The PDK used here is IHP SG13G2 with a modified .lib file: the timing, capacitance and power values were changed, while the .lef, .gds and wire RC files are unchanged. All results below are for the modified .lib, and differ from what the original PDK gives.

**config.mk**
```make
export PLATFORM = ihp-sg13g2
export DESIGN_NAME = axi4_lite_master_bridge
export DESIGN_NICKNAME = d
export VERILOG_FILES = /design/src/rtl/axi4_lite_master_bridge_pkg.sv /design/src/rtl/axi4_lite_master_bridge.sv
export SDC_FILE = /design/constraint.sdc
export NUM_CORES = 1
export LEC_CHECK = 0
export ABC_AREA = 1
export BUFFER_PORTS_ARGS = -buffer_cell sg13g2_buf_4
export CAP_MARGIN = 25
export CORE_MARGIN = 20
export CORE_UTILIZATION = 43
export DETAILED_ROUTE_END_ITERATION = 8
export LIB_FILES = /design/modified/sg13g2_stdcell_typ_1p20V_25C.lib
export PLACE_DENSITY = 0.75
export SLEW_MARGIN = 20
export SYNTH_ARGS = -nofsm -noshare
export SYNTH_HDL_FRONTEND = slang
export SYNTH_SLANG_ARGS = --single-unit
```
**constraint.sdc**
```tcl
create_clock -name ACLK -period 1.2 [get_ports ACLK]
set_input_delay 0.12 -clock ACLK [delete_from_list [all_inputs] [get_ports ACLK]]
set_output_delay 0.12 -clock ACLK [all_outputs]
set_load 0.005 [all_outputs]
```
**src/rtl/axi4_lite_master_bridge_pkg.sv**
```systemverilog
// Shared AXI4-Lite definitions for the master bridge: response codes and FSM encoding.
// The slave side uses the same response constants.
package axi4_lite_master_bridge_pkg;

    localparam logic [1:0] RESP_OKAY   = 2'b00;
    localparam logic [1:0] RESP_EXOKAY = 2'b01;
    localparam logic [1:0] RESP_SLVERR = 2'b10;
    localparam logic [1:0] RESP_DECERR = 2'b11;

    typedef enum logic [2:0] {
        ST_IDLE    = 3'd0,
        ST_WR_REQ  = 3'd1,
        ST_WR_RESP = 3'd2,
        ST_RD_REQ  = 3'd3,
        ST_RD_DATA = 3'd4,
        ST_RSP     = 3'd5
    } state_e;

    function automatic logic is_error(input logic [1:0] resp);
        return resp != RESP_OKAY;
    endfunction

endpackage

```
**src/rtl/axi4_lite_master_bridge.sv**
```systemverilog
// Single-outstanding command/response to AXI4-Lite master bridge.
// Holds the last transaction result for the requester and a sticky error flag.
module axi4_lite_master_bridge
    import axi4_lite_master_bridge_pkg::*;
#(
    parameter int ADDR_W = 8,
    parameter int DATA_W = 8
) (
    input  logic              ACLK,
    input  logic              ARESETN,
    // requester command side
    input  logic              cmd_valid,
    output logic              cmd_ready,
    input  logic              cmd_write,
    input  logic [ADDR_W-1:0] cmd_addr,
    input  logic [DATA_W-1:0] cmd_wdata,
    // requester response side
    output logic              rsp_valid,
    input  logic              rsp_ready,
    output logic              rsp_write,
    output logic [DATA_W-1:0] rsp_rdata,
    output logic [1:0]        rsp_resp,
    output logic              err_sticky,
    // write address channel
    output logic [ADDR_W-1:0] AWADDR,
    output logic              AWVALID,
    input  logic              AWREADY,
    // write data channel
    output logic [DATA_W-1:0] WDATA,
    output logic              WSTRB,
    output logic              WVALID,
    input  logic              WREADY,
    // write response channel
    input  logic [1:0]        BRESP,
    input  logic              BVALID,
    output logic              BREADY,
    // read address channel
    output logic [ADDR_W-1:0] ARADDR,
    output logic              ARVALID,
    input  logic              ARREADY,
    // read data channel
    input  logic [DATA_W-1:0] RDATA,
    input  logic [1:0]        RRESP,
    input  logic              RVALID,
    output logic              RREADY
);

    state_e              state_q,     state_d;
    logic [ADDR_W-1:0]   addr_q,      addr_d;
    logic [DATA_W-1:0]   wdata_q,     wdata_d;
    logic                awvalid_q,   awvalid_d;
    logic                wvalid_q,    wvalid_d;
    logic                rsp_write_q, rsp_write_d;
    logic [DATA_W-1:0]   rsp_rdata_q, rsp_rdata_d;
    logic [1:0]          rsp_resp_q,  rsp_resp_d;
    logic                err_q,       err_d;

    // NOTE: state registers use non-blocking assignments so every flop samples
    // the pre-edge value of its neighbours regardless of process ordering.
    always_ff @(posedge ACLK or negedge ARESETN) begin
        if (!ARESETN) begin
            state_q     <= ST_IDLE;
            addr_q      <= '0;
            wdata_q     <= '0;
            awvalid_q   <= 1'b0;
            wvalid_q    <= 1'b0;
            rsp_write_q <= 1'b0;
            rsp_rdata_q <= '0;
            rsp_resp_q  <= RESP_OKAY;
            err_q       <= 1'b0;
        end else begin
            state_q     <= state_d;
            addr_q      <= addr_d;
            wdata_q     <= wdata_d;
            awvalid_q   <= awvalid_d;
            wvalid_q    <= wvalid_d;
            rsp_write_q <= rsp_write_d;
            rsp_rdata_q <= rsp_rdata_d;
            rsp_resp_q  <= rsp_resp_d;
            err_q       <= err_d;
        end
    end

    // NOTE: every signal driven here gets a default first, so no path through
    // the case statement can leave one unassigned and infer a latch.
    always_comb begin
        state_d     = state_q;
        addr_d      = addr_q;
        wdata_d     = wdata_q;
        awvalid_d   = awvalid_q;
        wvalid_d    = wvalid_q;
        rsp_write_d = rsp_write_q;
        rsp_rdata_d = rsp_rdata_q;
        rsp_resp_d  = rsp_resp_q;
        err_d       = err_q;
        cmd_ready   = 1'b0;
        rsp_valid   = 1'b0;
        WSTRB       = 1'b0;
        BREADY      = 1'b0;
        ARVALID     = 1'b0;
        RREADY      = 1'b0;

        unique case (state_q)
            ST_IDLE: begin
                cmd_ready = 1'b1;
                if (cmd_valid) begin
                    addr_d = cmd_addr;
                    if (cmd_write) begin
                        wdata_d   = cmd_wdata;
                        awvalid_d = 1'b1;
                        wvalid_d  = 1'b1;
                        state_d   = ST_WR_REQ;
                    end else begin
                        state_d   = ST_RD_REQ;
                    end
                end
            end

            // AW and W complete independently; leave once neither is pending.
            ST_WR_REQ: begin
                WSTRB = 1'b1;
                if (awvalid_q && AWREADY) awvalid_d = 1'b0;
                if (wvalid_q && WREADY)   wvalid_d  = 1'b0;
                if (!awvalid_d && !wvalid_d) state_d = ST_WR_RESP;
            end

            ST_WR_RESP: begin
                BREADY = 1'b1;
                if (BVALID) begin
                    rsp_write_d = 1'b1;
                    rsp_rdata_d = '0;
                    rsp_resp_d  = BRESP;
                    err_d       = err_q | is_error(BRESP);
                    state_d     = ST_RSP;
                end
            end

            ST_RD_REQ: begin
                ARVALID = 1'b1;
                if (ARREADY) state_d = ST_RD_DATA;
            end

            ST_RD_DATA: begin
                RREADY = 1'b1;
                if (RVALID) begin
                    rsp_write_d = 1'b0;
                    rsp_rdata_d = RDATA;
                    rsp_resp_d  = RRESP;
                    err_d       = err_q | is_error(RRESP);
                    state_d     = ST_RSP;
                end
            end

            ST_RSP: begin
                rsp_valid = 1'b1;
                if (rsp_ready) state_d = ST_IDLE;
            end

            default: state_d = ST_IDLE;
        endcase
    end

    assign AWADDR     = addr_q;
    assign ARADDR     = addr_q;
    assign WDATA      = wdata_q;
    assign AWVALID    = awvalid_q;
    assign WVALID     = wvalid_q;
    assign rsp_write  = rsp_write_q;
    assign rsp_rdata  = rsp_rdata_q;
    assign rsp_resp   = rsp_resp_q;
    assign err_sticky = err_q;

endmodule

```
**ihp-sg13g2_excerpts/config.mk**
```make
# From ihp-sg13g2/config.mk (excerpt)
# The design's config.mk overrides what is set with ?=.
export DONT_USE_CELLS += \
sg13g2_lgcp_1 \
sg13g2_sighold \
sg13g2_slgcp_1 \
sg13g2_dfrbp_2
export IO_PLACER_V ?= Metal2
export IO_PLACER_H ?= Metal3
export MIN_ROUTING_LAYER    ?= Metal2
export MAX_ROUTING_LAYER    ?= Metal5
```
**ihp-sg13g2_excerpts/tech.lef**
```lef
# From ihp-sg13g2/lef/sg13g2_tech.lef (excerpt)
LAYER Metal1
  TYPE ROUTING ;
  DIRECTION HORIZONTAL ;
  PITCH 0.42 ;
  WIDTH 0.16 ;
END Metal1
LAYER Metal2
  TYPE ROUTING ;
  DIRECTION VERTICAL ;
  PITCH 0.48 ;
  WIDTH 0.20 ;
END Metal2
LAYER Metal3
  TYPE ROUTING ;
  DIRECTION HORIZONTAL ;
  PITCH 0.42 ;
  WIDTH 0.20 ;
END Metal3
LAYER Metal4
  TYPE ROUTING ;
  DIRECTION VERTICAL ;
  PITCH 0.48 ;
  WIDTH 0.20 ;
END Metal4
LAYER Metal5
  TYPE ROUTING ;
  DIRECTION HORIZONTAL ;
  PITCH 0.42 ;
  WIDTH 0.20 ;
END Metal5
# From ihp-sg13g2/lef/sg13g2_stdcell.lef (excerpt)
SITE CoreSite
  CLASS CORE ;
  SIZE 0.48 BY 3.78 ;
END CoreSite
```
**ihp-sg13g2_excerpts/setRC.tcl**
```tcl
# From ihp-sg13g2/setRC.tcl (excerpt)
# Resistance in kohm and capacitance in pF, per um of wire. Final timing uses extracted values instead.
set_layer_rc -layer Metal2 -resistance 2.53519E-03 -capacitance 1.69121E-04
set_layer_rc -layer Metal3 -resistance 1.54329E-03 -capacitance 1.82832E-04
set_layer_rc -layer Metal4 -resistance 6.31424E-04 -capacitance 1.66454E-04
set_layer_rc -layer Metal5 -resistance 6.84051E-04 -capacitance 8.57431E-05
set_wire_rc -signal -resistance 2.07259E-03 -capacitance 1.73072E-04
set_wire_rc -clock -resistance 2.48603E-03 -capacitance 1.44812E-04
```
**ihp-sg13g2_excerpts/modified/cells.lib**
```liberty
/* modified .lib (not the original values) */
/* Excerpt of the modified library that the flow read. Cells: for some kinds of gate, the type with
   the most instances after synthesis. It also covers part of the worst setup path after layout.
   Delay tables are given for some arcs of that path, cut to the rows and columns near its slews and
   loads. The other tables are samples, cut to their first index points. Other cells, attributes and
   tables are omitted. */
/* /design/modified/sg13g2_stdcell_typ_1p20V_25C.lib (modified) */
library (sg13g2_stdcell_typ_1p20V_25C) {
  delay_model : table_lookup;
  capacitive_load_unit (1,pf);
  leakage_power_unit : "1pW";
  time_unit : "1ns";
  voltage_unit : "1V";
  nom_voltage : 1.2;
  power_lut_template (POWER_7x7ds1) {
    variable_1 : input_transition_time;
    variable_2 : total_output_net_capacitance;
  }
  lu_table_template (TIMING_DELAY_7x7ds1) {
    variable_1 : input_net_transition;
    variable_2 : total_output_net_capacitance;
  }
  power_lut_template (passive_POWER_7x1ds1) {
    variable_1 : input_transition_time;
  }
  cell (sg13g2_a21oi_1) {
    area : 9.072;
    cell_leakage_power : 131.649;
    pin (Y) {
      direction : "output";
      function : "!((A1*A2)+B1)";
      max_capacitance : 0.3;
      timing () {
        related_pin : "A1";
        timing_sense : negative_unate;
        timing_type : combinational;
        cell_rise (TIMING_DELAY_7x7ds1) {
          index_1 ("0.0186, 0.0966, 0.174");
          index_2 ("0.001, 0.0234, 0.039");
          values ( \
            "0.0581686, 0.221592, 0.333233", \
            "0.0900833, 0.261841, 0.374008", \
            "0.107553, 0.29568, 0.409274" \
          );
        }
      }
    }
    pin (A1) {
      direction : "input";
      capacitance : 0.00229058;
      rise_capacitance : 0.0022693;
      fall_capacitance : 0.00231186;
    }
    pin (A2) {
      direction : "input";
      capacitance : 0.00231761;
      rise_capacitance : 0.00235282;
      fall_capacitance : 0.0022824;
    }
    pin (B1) {
      direction : "input";
      capacitance : 0.0021875;
      rise_capacitance : 0.00224109;
      fall_capacitance : 0.00213392;
    }
  }
  cell (sg13g2_buf_1) {
    area : 7.2576;
    cell_leakage_power : 188.642;
    pin (X) {
      direction : "output";
      function : "A";
      max_capacitance : 0.3;
    }
    pin (A) {
      direction : "input";
      capacitance : 0.00228602;
      rise_capacitance : 0.00231566;
      fall_capacitance : 0.00225639;
    }
  }
  cell (sg13g2_buf_4) {
    area : 14.5152;
    pin (X) {
      direction : "output";
      function : "A";
      max_capacitance : 1.2;
      timing () {
        related_pin : "A";
        timing_sense : positive_unate;
        timing_type : combinational;
        cell_rise (TIMING_DELAY_7x7ds1) {
          index_1 ("0.0966, 0.174, 0.3294");
          index_2 ("0.001, 0.0936");
          values ( \
            "0.146331, 0.24616", \
            "0.18469, 0.287734", \
            "0.241821, 0.351841" \
          );
        }
      }
    }
    pin (A) {
      direction : "input";
      capacitance : 0.00373917;
      rise_capacitance : 0.00389779;
      fall_capacitance : 0.00358056;
    }
  }
  cell (sg13g2_dfrbpq_1) {
    area : 48.9888;
    cell_leakage_power : 495.201;
    pin (Q) {
      direction : "output";
      function : "IQ";
      max_capacitance : 0.3;
      timing () {
        related_pin : "CLK";
        timing_sense : non_unate;
        timing_type : rising_edge;
        cell_rise (TIMING_DELAY_7x7ds1) {
          index_1 ("0.0186, 0.0966");
          index_2 ("0.0234, 0.039");
          values ( \
            "0.177245, 0.211898", \
            "0.207762, 0.242507" \
          );
        }
      }
    }
    pin (CLK) {
      direction : "input";
      capacitance : 0.00301895;
      rise_capacitance : 0.00323659;
      fall_capacitance : 0.00276504;
      internal_power () {
        rise_power (passive_POWER_7x1ds1) {
          index_1 ("0.0186, 0.0966, 0.174");
          values ( \
            "0.00662808, 0.0063963, 0.00641214" \
          );
        }
      }
    }
    pin (D) {
      direction : "input";
      capacitance : 0.00154739;
      rise_capacitance : 0.00153639;
      fall_capacitance : 0.00155839;
    }
    pin (RESET_B) {
      direction : "input";
      capacitance : 0.00554446;
      rise_capacitance : 0.00555528;
      fall_capacitance : 0.00553543;
    }
    ff (IQ,IQN) {
      clear : "RESET_B'";
      clocked_on : "CLK";
      next_state : "D";
    }
  }
  cell (sg13g2_inv_1) {
    area : 5.4432;
    cell_leakage_power : 70.5636;
    pin (Y) {
      direction : "output";
      function : "!(A)";
      max_capacitance : 0.3;
      timing () {
        related_pin : "A";
        timing_sense : negative_unate;
        timing_type : combinational;
        cell_fall (TIMING_DELAY_7x7ds1) {
          index_1 ("0.0186, 0.0966, 0.174");
          index_2 ("0.001, 0.0234");
          values ( \
            "0.0238606, 0.0865778", \
            "0.047621, 0.14142", \
            "0.0604882, 0.182274" \
          );
        }
      }
    }
    pin (A) {
      direction : "input";
      capacitance : 0.00263805;
      rise_capacitance : 0.00268566;
      fall_capacitance : 0.00259045;
    }
  }
  cell (sg13g2_mux2_2) {
    area : 19.9584;
    cell_leakage_power : 482.496;
    pin (X) {
      direction : "output";
      function : "(!S*A0)+(S*A1)";
      max_capacitance : 0.6;
      timing () {
        related_pin : "A0";
        timing_sense : positive_unate;
        timing_type : combinational;
        cell_rise (TIMING_DELAY_7x7ds1) {
          index_1 ("0.0186, 0.0966");
          index_2 ("0.001, 0.0468");
          values ( \
            "0.100813, 0.187893", \
            "0.143012, 0.230593" \
          );
        }
      }
    }
    pin (A0) {
      direction : "input";
      capacitance : 0.00268892;
      rise_capacitance : 0.0027272;
      fall_capacitance : 0.00265062;
    }
    pin (A1) {
      direction : "input";
      capacitance : 0.00278901;
      rise_capacitance : 0.00282743;
      fall_capacitance : 0.00275059;
    }
    pin (S) {
      direction : "input";
      capacitance : 0.00489091;
      rise_capacitance : 0.00493594;
      fall_capacitance : 0.00484588;
    }
  }
  cell (sg13g2_nand2_1) {
    area : 7.2576;
    cell_leakage_power : 67.4338;
    pin (Y) {
      direction : "output";
      function : "!(A*B)";
      max_capacitance : 0.3;
      timing () {
        related_pin : "A";
        timing_sense : negative_unate;
        timing_type : combinational;
        cell_rise (TIMING_DELAY_7x7ds1) {
          index_1 ("0.0186, 0.0966, 0.174");
          index_2 ("0.001, 0.0234");
          values ( \
            "0.0199918, 0.0764371", \
            "0.0384609, 0.113971", \
            "0.0476778, 0.143711" \
          );
        }
      }
      internal_power () {
        related_pin : "B";
        rise_power (POWER_7x7ds1) {
          index_1 ("0.0186, 0.0966, 0.174");
          index_2 ("0.001, 0.0234, 0.039");
          values ( \
            "0.00136189, 0.00146489, 0.00144766", \
            "0.00125538, 0.00136985, 0.00137348", \
            "0.0013366, 0.0013268, 0.00135271" \
          );
        }
      }
    }
    pin (A) {
      direction : "input";
      capacitance : 0.00277049;
      rise_capacitance : 0.00281053;
      fall_capacitance : 0.00273045;
    }
    pin (B) {
      direction : "input";
      capacitance : 0.002859;
      rise_capacitance : 0.00297219;
      fall_capacitance : 0.00274579;
    }
  }
  cell (sg13g2_nor3_1) {
    area : 9.072;
    cell_leakage_power : 84.6248;
    pin (Y) {
      direction : "output";
      function : "!(A+B+C)";
      max_capacitance : 0.3;
    }
    pin (A) {
      direction : "input";
      capacitance : 0.00267977;
      rise_capacitance : 0.00264342;
      fall_capacitance : 0.00271612;
    }
    pin (B) {
      direction : "input";
      capacitance : 0.00268981;
      rise_capacitance : 0.00268126;
      fall_capacitance : 0.00269837;
    }
    pin (C) {
      direction : "input";
      capacitance : 0.0025799;
      rise_capacitance : 0.0026488;
      fall_capacitance : 0.00251099;
    }
  }
  cell (sg13g2_nor3_2) {
    area : 16.3296;
    pin (Y) {
      direction : "output";
      function : "!(A+B+C)";
      max_capacitance : 0.6;
      timing () {
        related_pin : "C";
        timing_sense : negative_unate;
        timing_type : combinational;
        cell_rise (TIMING_DELAY_7x7ds1) {
          index_1 ("0.0186, 0.0966");
          index_2 ("0.001, 0.0468, 0.078");
          values ( \
            "0.0546315, 0.299161, 0.461096", \
            "0.0820423, 0.33375, 0.496531" \
          );
        }
      }
    }
    pin (A) {
      direction : "input";
      capacitance : 0.00512612;
      rise_capacitance : 0.00506758;
      fall_capacitance : 0.00518467;
    }
    pin (B) {
      direction : "input";
      capacitance : 0.0051191;
      rise_capacitance : 0.00511763;
      fall_capacitance : 0.00512056;
    }
    pin (C) {
      direction : "input";
      capacitance : 0.00495895;
      rise_capacitance : 0.0051114;
      fall_capacitance : 0.00480648;
    }
  }
  cell (sg13g2_o21ai_1) {
    area : 9.072;
    cell_leakage_power : 176.03;
    pin (Y) {
      direction : "output";
      function : "!((A1+A2)*B1)";
      max_capacitance : 0.3;
      timing () {
        related_pin : "A1";
        timing_sense : negative_unate;
        timing_type : combinational;
        cell_rise (TIMING_DELAY_7x7ds1) {
          index_1 ("0.0186, 0.0966");
          index_2 ("0.001, 0.0234, 0.039");
          values ( \
            "0.0554784, 0.18561, 0.274717", \
            "0.0791391, 0.212507, 0.301848" \
          );
        }
      }
      internal_power () {
        related_pin : "B1";
        rise_power (POWER_7x7ds1) {
          index_1 ("0.0186, 0.0966, 0.174");
          index_2 ("0.001, 0.0234, 0.039");
          values ( \
            "0.00179519, 0.00233957, 0.00233149", \
            "0.00163261, 0.00208938, 0.00213069", \
            "0.00178979, 0.00193604, 0.00208058" \
          );
        }
      }
    }
    pin (A1) {
      direction : "input";
      capacitance : 0.00252866;
      rise_capacitance : 0.00259813;
      fall_capacitance : 0.00245919;
    }
    pin (A2) {
      direction : "input";
      capacitance : 0.00250545;
      rise_capacitance : 0.00264566;
      fall_capacitance : 0.00236525;
    }
    pin (B1) {
      direction : "input";
      capacitance : 0.00240722;
      rise_capacitance : 0.00247472;
      fall_capacitance : 0.00233973;
    }
  }
}
```
Results with the modified .lib:
# --- After elaboration in Yosys (flattened, before gate mapping) ---
# Cells that the tools add are included.
word_totals:
  latchBits: 0
  rom_bits: 0
  ramBits: 0
  reg_bits: 33
  in_bits: 38
  mem_count: 0
  wordCells: 72
op_classes:
  reduce_logical: 15
  add_sub_neg: 0
  shift: 0
  div: 0
  n_bitwise: 2
  multipliers: 0
  muxes: 34
  n_eq_ne: 12
  order_cmp: 0
ops:
  columns: ["operator", "count"]
  rows:
  - ["2-to-1 mux 3 bit", 6]
  - ["case mux 3 bit (6 select lines)", 1]
  - ["2-to-1 mux 1 bit", 16]
  - ["2-to-1 mux 8 bit", 2]
  - ["case mux 8 bit (2 select lines)", 1]
  - ["inequality test 2 bit (second input constant)", 7]
  - ["AND reduction 3 bit", 3]
  - ["case mux 1 bit (2 select lines)", 4]
  - ["nonzero test 2 bit", 4]
  - ["== test 3 x 2 -> 1 bit (second input constant)", 2]
  - ["== test 3 bit (second input constant)", 2]
  - ["2-to-1 mux 2 bit", 3]
  - ["AND reduction 6 bit", 1]
  - ["case mux 2 bit (2 select lines)", 1]
  - ["== test 3 x 1 -> 1 bit (second input constant)", 1]
  - ["logical AND 1 bit", 3]
  - ["logical NOT 3 bit", 1]
  - ["logical NOT 1 bit", 2]
  - ["OR 1 bit", 2]
  - ["AND reduction 2 bit", 1]

# --- Longest topological paths before layout ---
logic_depth:
  word_depth: 7
  mapped_depth: 10

# --- Worst setup path after synthesis ---
# Ideal clock, no wire load.
synth_path:
  kind: "register -> register"
  start: "register state_q[1]"
  end: "register wdata_q[5] (netlist: WDATA[5])"
  setup_time_ns: 0.099
  path_stages_with_launch: 11
  n_path_buf: 3
  arrival_ns: 0.871
  setup_slack_ns: 0.230
  cell_sequence: "dfrbpq_1 -> nor2_2 -> nand2_2 -> inv_4 -> nand2_2 -> buf_8 -> nor2b_2 -> buf_8 -> buf_16 -> nand2_2 -> o21ai_1"
synth_via:
  elab_chain_cells: 2
synth_lines:
  columns: ["element", "line", "rtl"]
  rows:
  - ["from (decl)", "axi4_lite_master_bridge.sv:48", "state_e state_q, state_d;"]
  - ["from (signal assigned)", "axi4_lite_master_bridge.sv:72", "state_q <= state_d;"]
  - ["logical NOT 3 bit", "axi4_lite_master_bridge.sv:103", "unique case (state_q)"]
  - ["AND reduction 3 bit (no source line)", null, null]
  - ["to (signal assigned)", "axi4_lite_master_bridge.sv:74", "wdata_q <= wdata_d;"]
  - ["to (decl)", "axi4_lite_master_bridge.sv:50", "logic [DATA_W-1:0] wdata_q, wdata_d;"]
# Every way passes these cells.
# A chain may end at the register's enable or synchronous reset.

# --- Final worst setup path ---
layout_path:
  start: "register state_q[0]"
  end: "output port WSTRB"
layout_via:
  elab_chain_cells: 2
layout_lines:
  columns: ["element", "line", "rtl"]
  rows:
  - ["== test 3 x 1 -> 1 bit", "axi4_lite_master_bridge.sv:103", null]
  - ["2-to-1 mux 1 bit", "axi4_lite_master_bridge.sv:103", null]
  - ["to (decl)", "axi4_lite_master_bridge.sv:30", "output logic WSTRB,"]
# Every way passes these cells.

# --- Cells and area after synthesis, for the excerpt's cell types ---
synth_cells_by_type:
  columns: ["cell", "count", "total_area_um2"]
  rows:
  - ["inv_1", 35, 190.5]
  - ["dfrbpq_1", 33, 1616.6]
  - ["nand2_1", 32, 232.2]
  - ["o21ai_1", 27, 244.9]
  - ["mux2_2", 8, 159.7]
  - ["buf_1", 8, 58.1]
  - ["nor3_1", 2, 18.1]
  - ["a21oi_1", 1, 9.1]
  - ["types not in the excerpt (12)", 25, 312.1]
  - ["total", 171, 2841.4]

# --- Slew, load and delay along the final worst setup path ---
# With extracted wires. A load is pins plus wire; the timer also models wire resistance, so a delay can differ from the table's value at that load.
layout_path_start:
  kind: "register -> output"
  launch_clock_arrival_ns: 0.3068
layout_arcs:
  columns: ["cell", "pins", "edges", "wire_delay_in_ns", "input_slew_ns", "load_pF", "arc_delay_ns", "t_out_ns"]
  rows:
  - ["dfrbpq_1", "CLK -> Q", "rise -> rise", 0.0000, 0.0581, 0.0343, 0.2169, 0.5237]
  - ["inv_1", "A -> Y", "rise -> fall", 0.0003, 0.1156, 0.0107, 0.0942, 0.6182]
  - ["nor3_2", "C -> Y", "fall -> rise", 0.0001, 0.0676, 0.0163, 0.1550, 0.7733]
  - ["buf_4", "A -> X", "rise -> rise", 0.0002, 0.1617, 0.0074, 0.1857, 0.9592]
layout_capture:
  arrival_ns: 0.9593
  t_required_ns: 1.0800
  setup_slack_ns: 0.1207

Results with the modified .lib:
==> results.md <==
- In this run the static leakage power is about 180 nW.
- The total overflow left after global routing is 0.
- The maximum clock rate is around 930 MHz.
- The clock tree synthesis step divided the H-tree into 3 levels.
- The total of fill cells in the finished design is 289.
- Counting the buffers created by CTS gives 9.
- From bottom edge to top edge, the die measures 121.3 um.
- Traced cell by cell, the critical path runs through inv_1, nor3_2, buf_4.
- The worst setup path is captured at an output port.
- The via density per instance is approximately 4.8.
- The layout cell share with drive strength beyond 1 is 40.91%.
- Counting every sink on the clock net gives 33.
- In this run, the number of DRC markers left after iteration 0 of detailed routing was 49.
- The clock period could shrink to 1.079 ns.
- By area the synthesized netlist is led by dfrbpq_1, o21ai_1, nand2_1.
- The initial utilization of the core area, before any placement, comes to between 40% and 50%.
- Summing over every cut layer, the via total after detailed routing is about 1400.
- The first-pass GRT wire length is 10300 um.
- The maximum VDD drop is 0.006270 V.
- The flop and latch count out of synthesis is 33.
- The post-synthesis cell area is 2841 um2.
- The number of setup buffers added after CTS is 0.
- The area overhead of the layout relative to synthesis is 56.71%.
- In this run the worst path has a maximum fanout of 8.
- The synthesized design spends more area on one cell type than any other, namely dfrbpq_1.
- The tree is rooted in a buf_4.
- Setup violations remaining at the end of the flow were counted as 0.
- The number of nets produced by synthesis is 209.
- The area of the die is 14710 um2.
- After synthesis, the largest area contributor takes up between 50% and 60% of total cell area.
- The hold violation count in the final report came to 0.
- The number of core rows is 20.
- In this run the power density over the cells is slightly above 800 nW/um2.
- The number of max-slew violations in the final report is 0.
- The critical path in this run is classified as reg -> out.
- The number of well-tap cells placed is 0.
- The multi-input combinational cells in the finished layout cover a total of roughly 880 um2.
- For this run, the number of Yosys warnings is 1.
- The average size of a mapped cell is ~17 um2.
- The number of remaining DRC errors is 0.
- After synthesis, the netlist uses 20 different library cells.
- After detailed routing, the average wire length per cell comes to 24.03 um.
- Max-cap violations in this run came to 0.
- The floorplan core area is 6133 um2.
- The TritonCTS clock tree is done.
- Measured against its own limit, the worst slew margin works out to between 80% and 90%.
- Data on the critical path is required at its endpoint by ~1.1 ns.
- The final net count is approximately 320.
- The final critical-path share of the clock period is 89.94%.
- The transition at the pin with the smallest max-transition slack is around 0.32 ns.
- Setup repair after global routing left no endpoint under its margin.
- The data arrival time at the worst-slack endpoint is ~0.96 ns.
- Detailed placement ended at an HPWL of between 5000 and 6000 um.
- The weighted congestion reported at the end of routability-driven placement is about 0.52.
- The largest net degree at the start of global routing is 9.
- Setup total negative slack on the finished layout was measured at 0 ns.
- After detailed routing, the total wire length is just under 7000 um.
- Across the whole layout, storage elements account for approximately 1600 um2.
- The number of max-fanout violations in the final report is 0.
- The initial antenna violation count is 0.
- Once detail routing completed, the nets flagged for antenna violations numbered 0.
- The delay contributed by the slowest stage of the critical path is ~0.22 ns.
- The final core area utilization is approximately 73%.
- The flow ran to the end, and the final reports show no timing, DRC or antenna violations.
- The via count of the first global-routing pass is 1518.
- The number of I/O pins is 82.
- The clock transition at the registers of the reported paths is 0.06 ns.
- The maximum buffer depth of the clock tree is 2.
- The source-to-sink clock delay at the later pin of the worst-skew pair is between 0.3 and 0.4 ns.
- The cell count after synthesis is 171.
- For this run, the total global-route usage over all layers was measured as between 6 and 7%.
- The first-pass iteration count of the detailed router is 4.
- The final clock skew is 0.008738 ns.
- After synthesis, flip-flops and latches occupy approximately 57% of the total area.
- 0 antenna diodes ended up in the layout.
- The worst setup path is launched from a flip-flop.
- The total of buffers placed on input and output ports is between 80 and 90.
- The path class of the tightest hold or removal check is in -> reg.
- The chip width is 121.3 um.
- The slowest stage of the critical path belongs to the cell dfrbpq_1.
## flip-flops by register name, indices dropped and copies added, names as in the netlist
name        flops
ARADDR          8
WDATA           8
rsp_rdata       8
state_q         3
rsp_resp        2
AWVALID         1
WVALID          1
err_sticky      1
rsp_write       1
## logic make-up after synthesis
| logic type | Yosys count | synth area share, % |
|---|---|---|
| buffers and inverters | 48 | 12.71 |
| muxes | 8 | 5.619 |
| DFF | 33 | 56.90 |
| AOI/OAI and AO/OA | 28 | 8.940 |
| and+or+nand+nor | 54 | 15.84 |
## path summary, 6_finish.rpt
path	start	endpoint	slack [ns]	cells past startpoint
min in group asynchronous	ARESETN	ARADDR[1]	0.03	1
setup / recovery	state_q[0]	WSTRB	0.12	3
max in group asynchronous	ARESETN	WDATA[4]	0.78	2
setup reg to reg	state_q[1]	rsp_rdata[4]	0.19	8
hold reg to reg	WDATA[0]	WDATA[0]	0.25	2
hold / removal	AWREADY	AWVALID	0.02	3
## cell usage after synthesis, drive strengths merged
cell	instances
buf	12
mux2	8
nand2	36
nand3b	1
nand4	2
nand2b	3
nor2b	1
nand3	7
nor3	2
dfrbpq	33
nor2	2
a21oi	1
inv	36
o21ai	27
## metal layers
metal   track usage, %  routed length (um)
Metal5               0                   0
Metal3           9.621                2779
Metal2           18.17                4081
Metal4               0                  11
## placed cells by master, fill, tap and decap left out, types with 7 or more instances in the layout
cell	netlist	layout
buf_4	0	90
inv_1	35	35
dfrbpq_1	33	33
nand2_1	32	32
o21ai_1	27	27
dlygate4sd3_1	0	18
buf_2	1	10
buf_1	8	9
mux2_2	8	8
nand3_1	7	7
## what timing repair did
item / in CTS / in global routing
hold buffers: 18 / 0
resized for setup: 0 / 2
endpoints found under the setup margin: 0 / 9
endpoints found under the hold margin: 18 / 0
## area by class of cell
type / instances / area share (%)
Sequential cell: 33 / 36.31
Timing Repair Buffer: 111 / 35.09
Multi-Input combinational cell: 90 / 19.72
Inverter: 36 / 4.523
Clock buffer: 16 / 4.360
## critical path: cells and delay by family (launching register included)
family / cells / cell delay (ns)
buffers and inverters: 2 / 0.28
DFF: 1 / 0.22
and+or+nand+nor: 1 / 0.16
## through the flow
| step | setup WS (ns) | std cells | instance area [um2] | total power [W] | hold WS [ns] |
|---|---|---|---|---|---|
| floorplan | 0.2301 | 171 | 2841 | 0.002105 | 0.1859 |
| global placement | 0.1814 | 252 | 3950 | 0.002980 | 0.2398 |
| detailed placement | 0.1656 | 252 | 3950 | 0.003007 | 0.2425 |
| CTS | 0.003543 | 286 | 4438 | 0.003695 | 0.01402 |
| global route | 0.01263 | 286 | 4453 | 0.003967 | 0.003584 |
| finish | 0.1207 | 286 | 4453 | 0.003688 | 0.02347 |
## power breakdown
part           switching, W  internal, W
logic              0.000621     0.000920
clock network      0.000281     0.000361
registers          0.000224      0.00128
total               0.00113      0.00256
(Power assumes the default switching activity.)
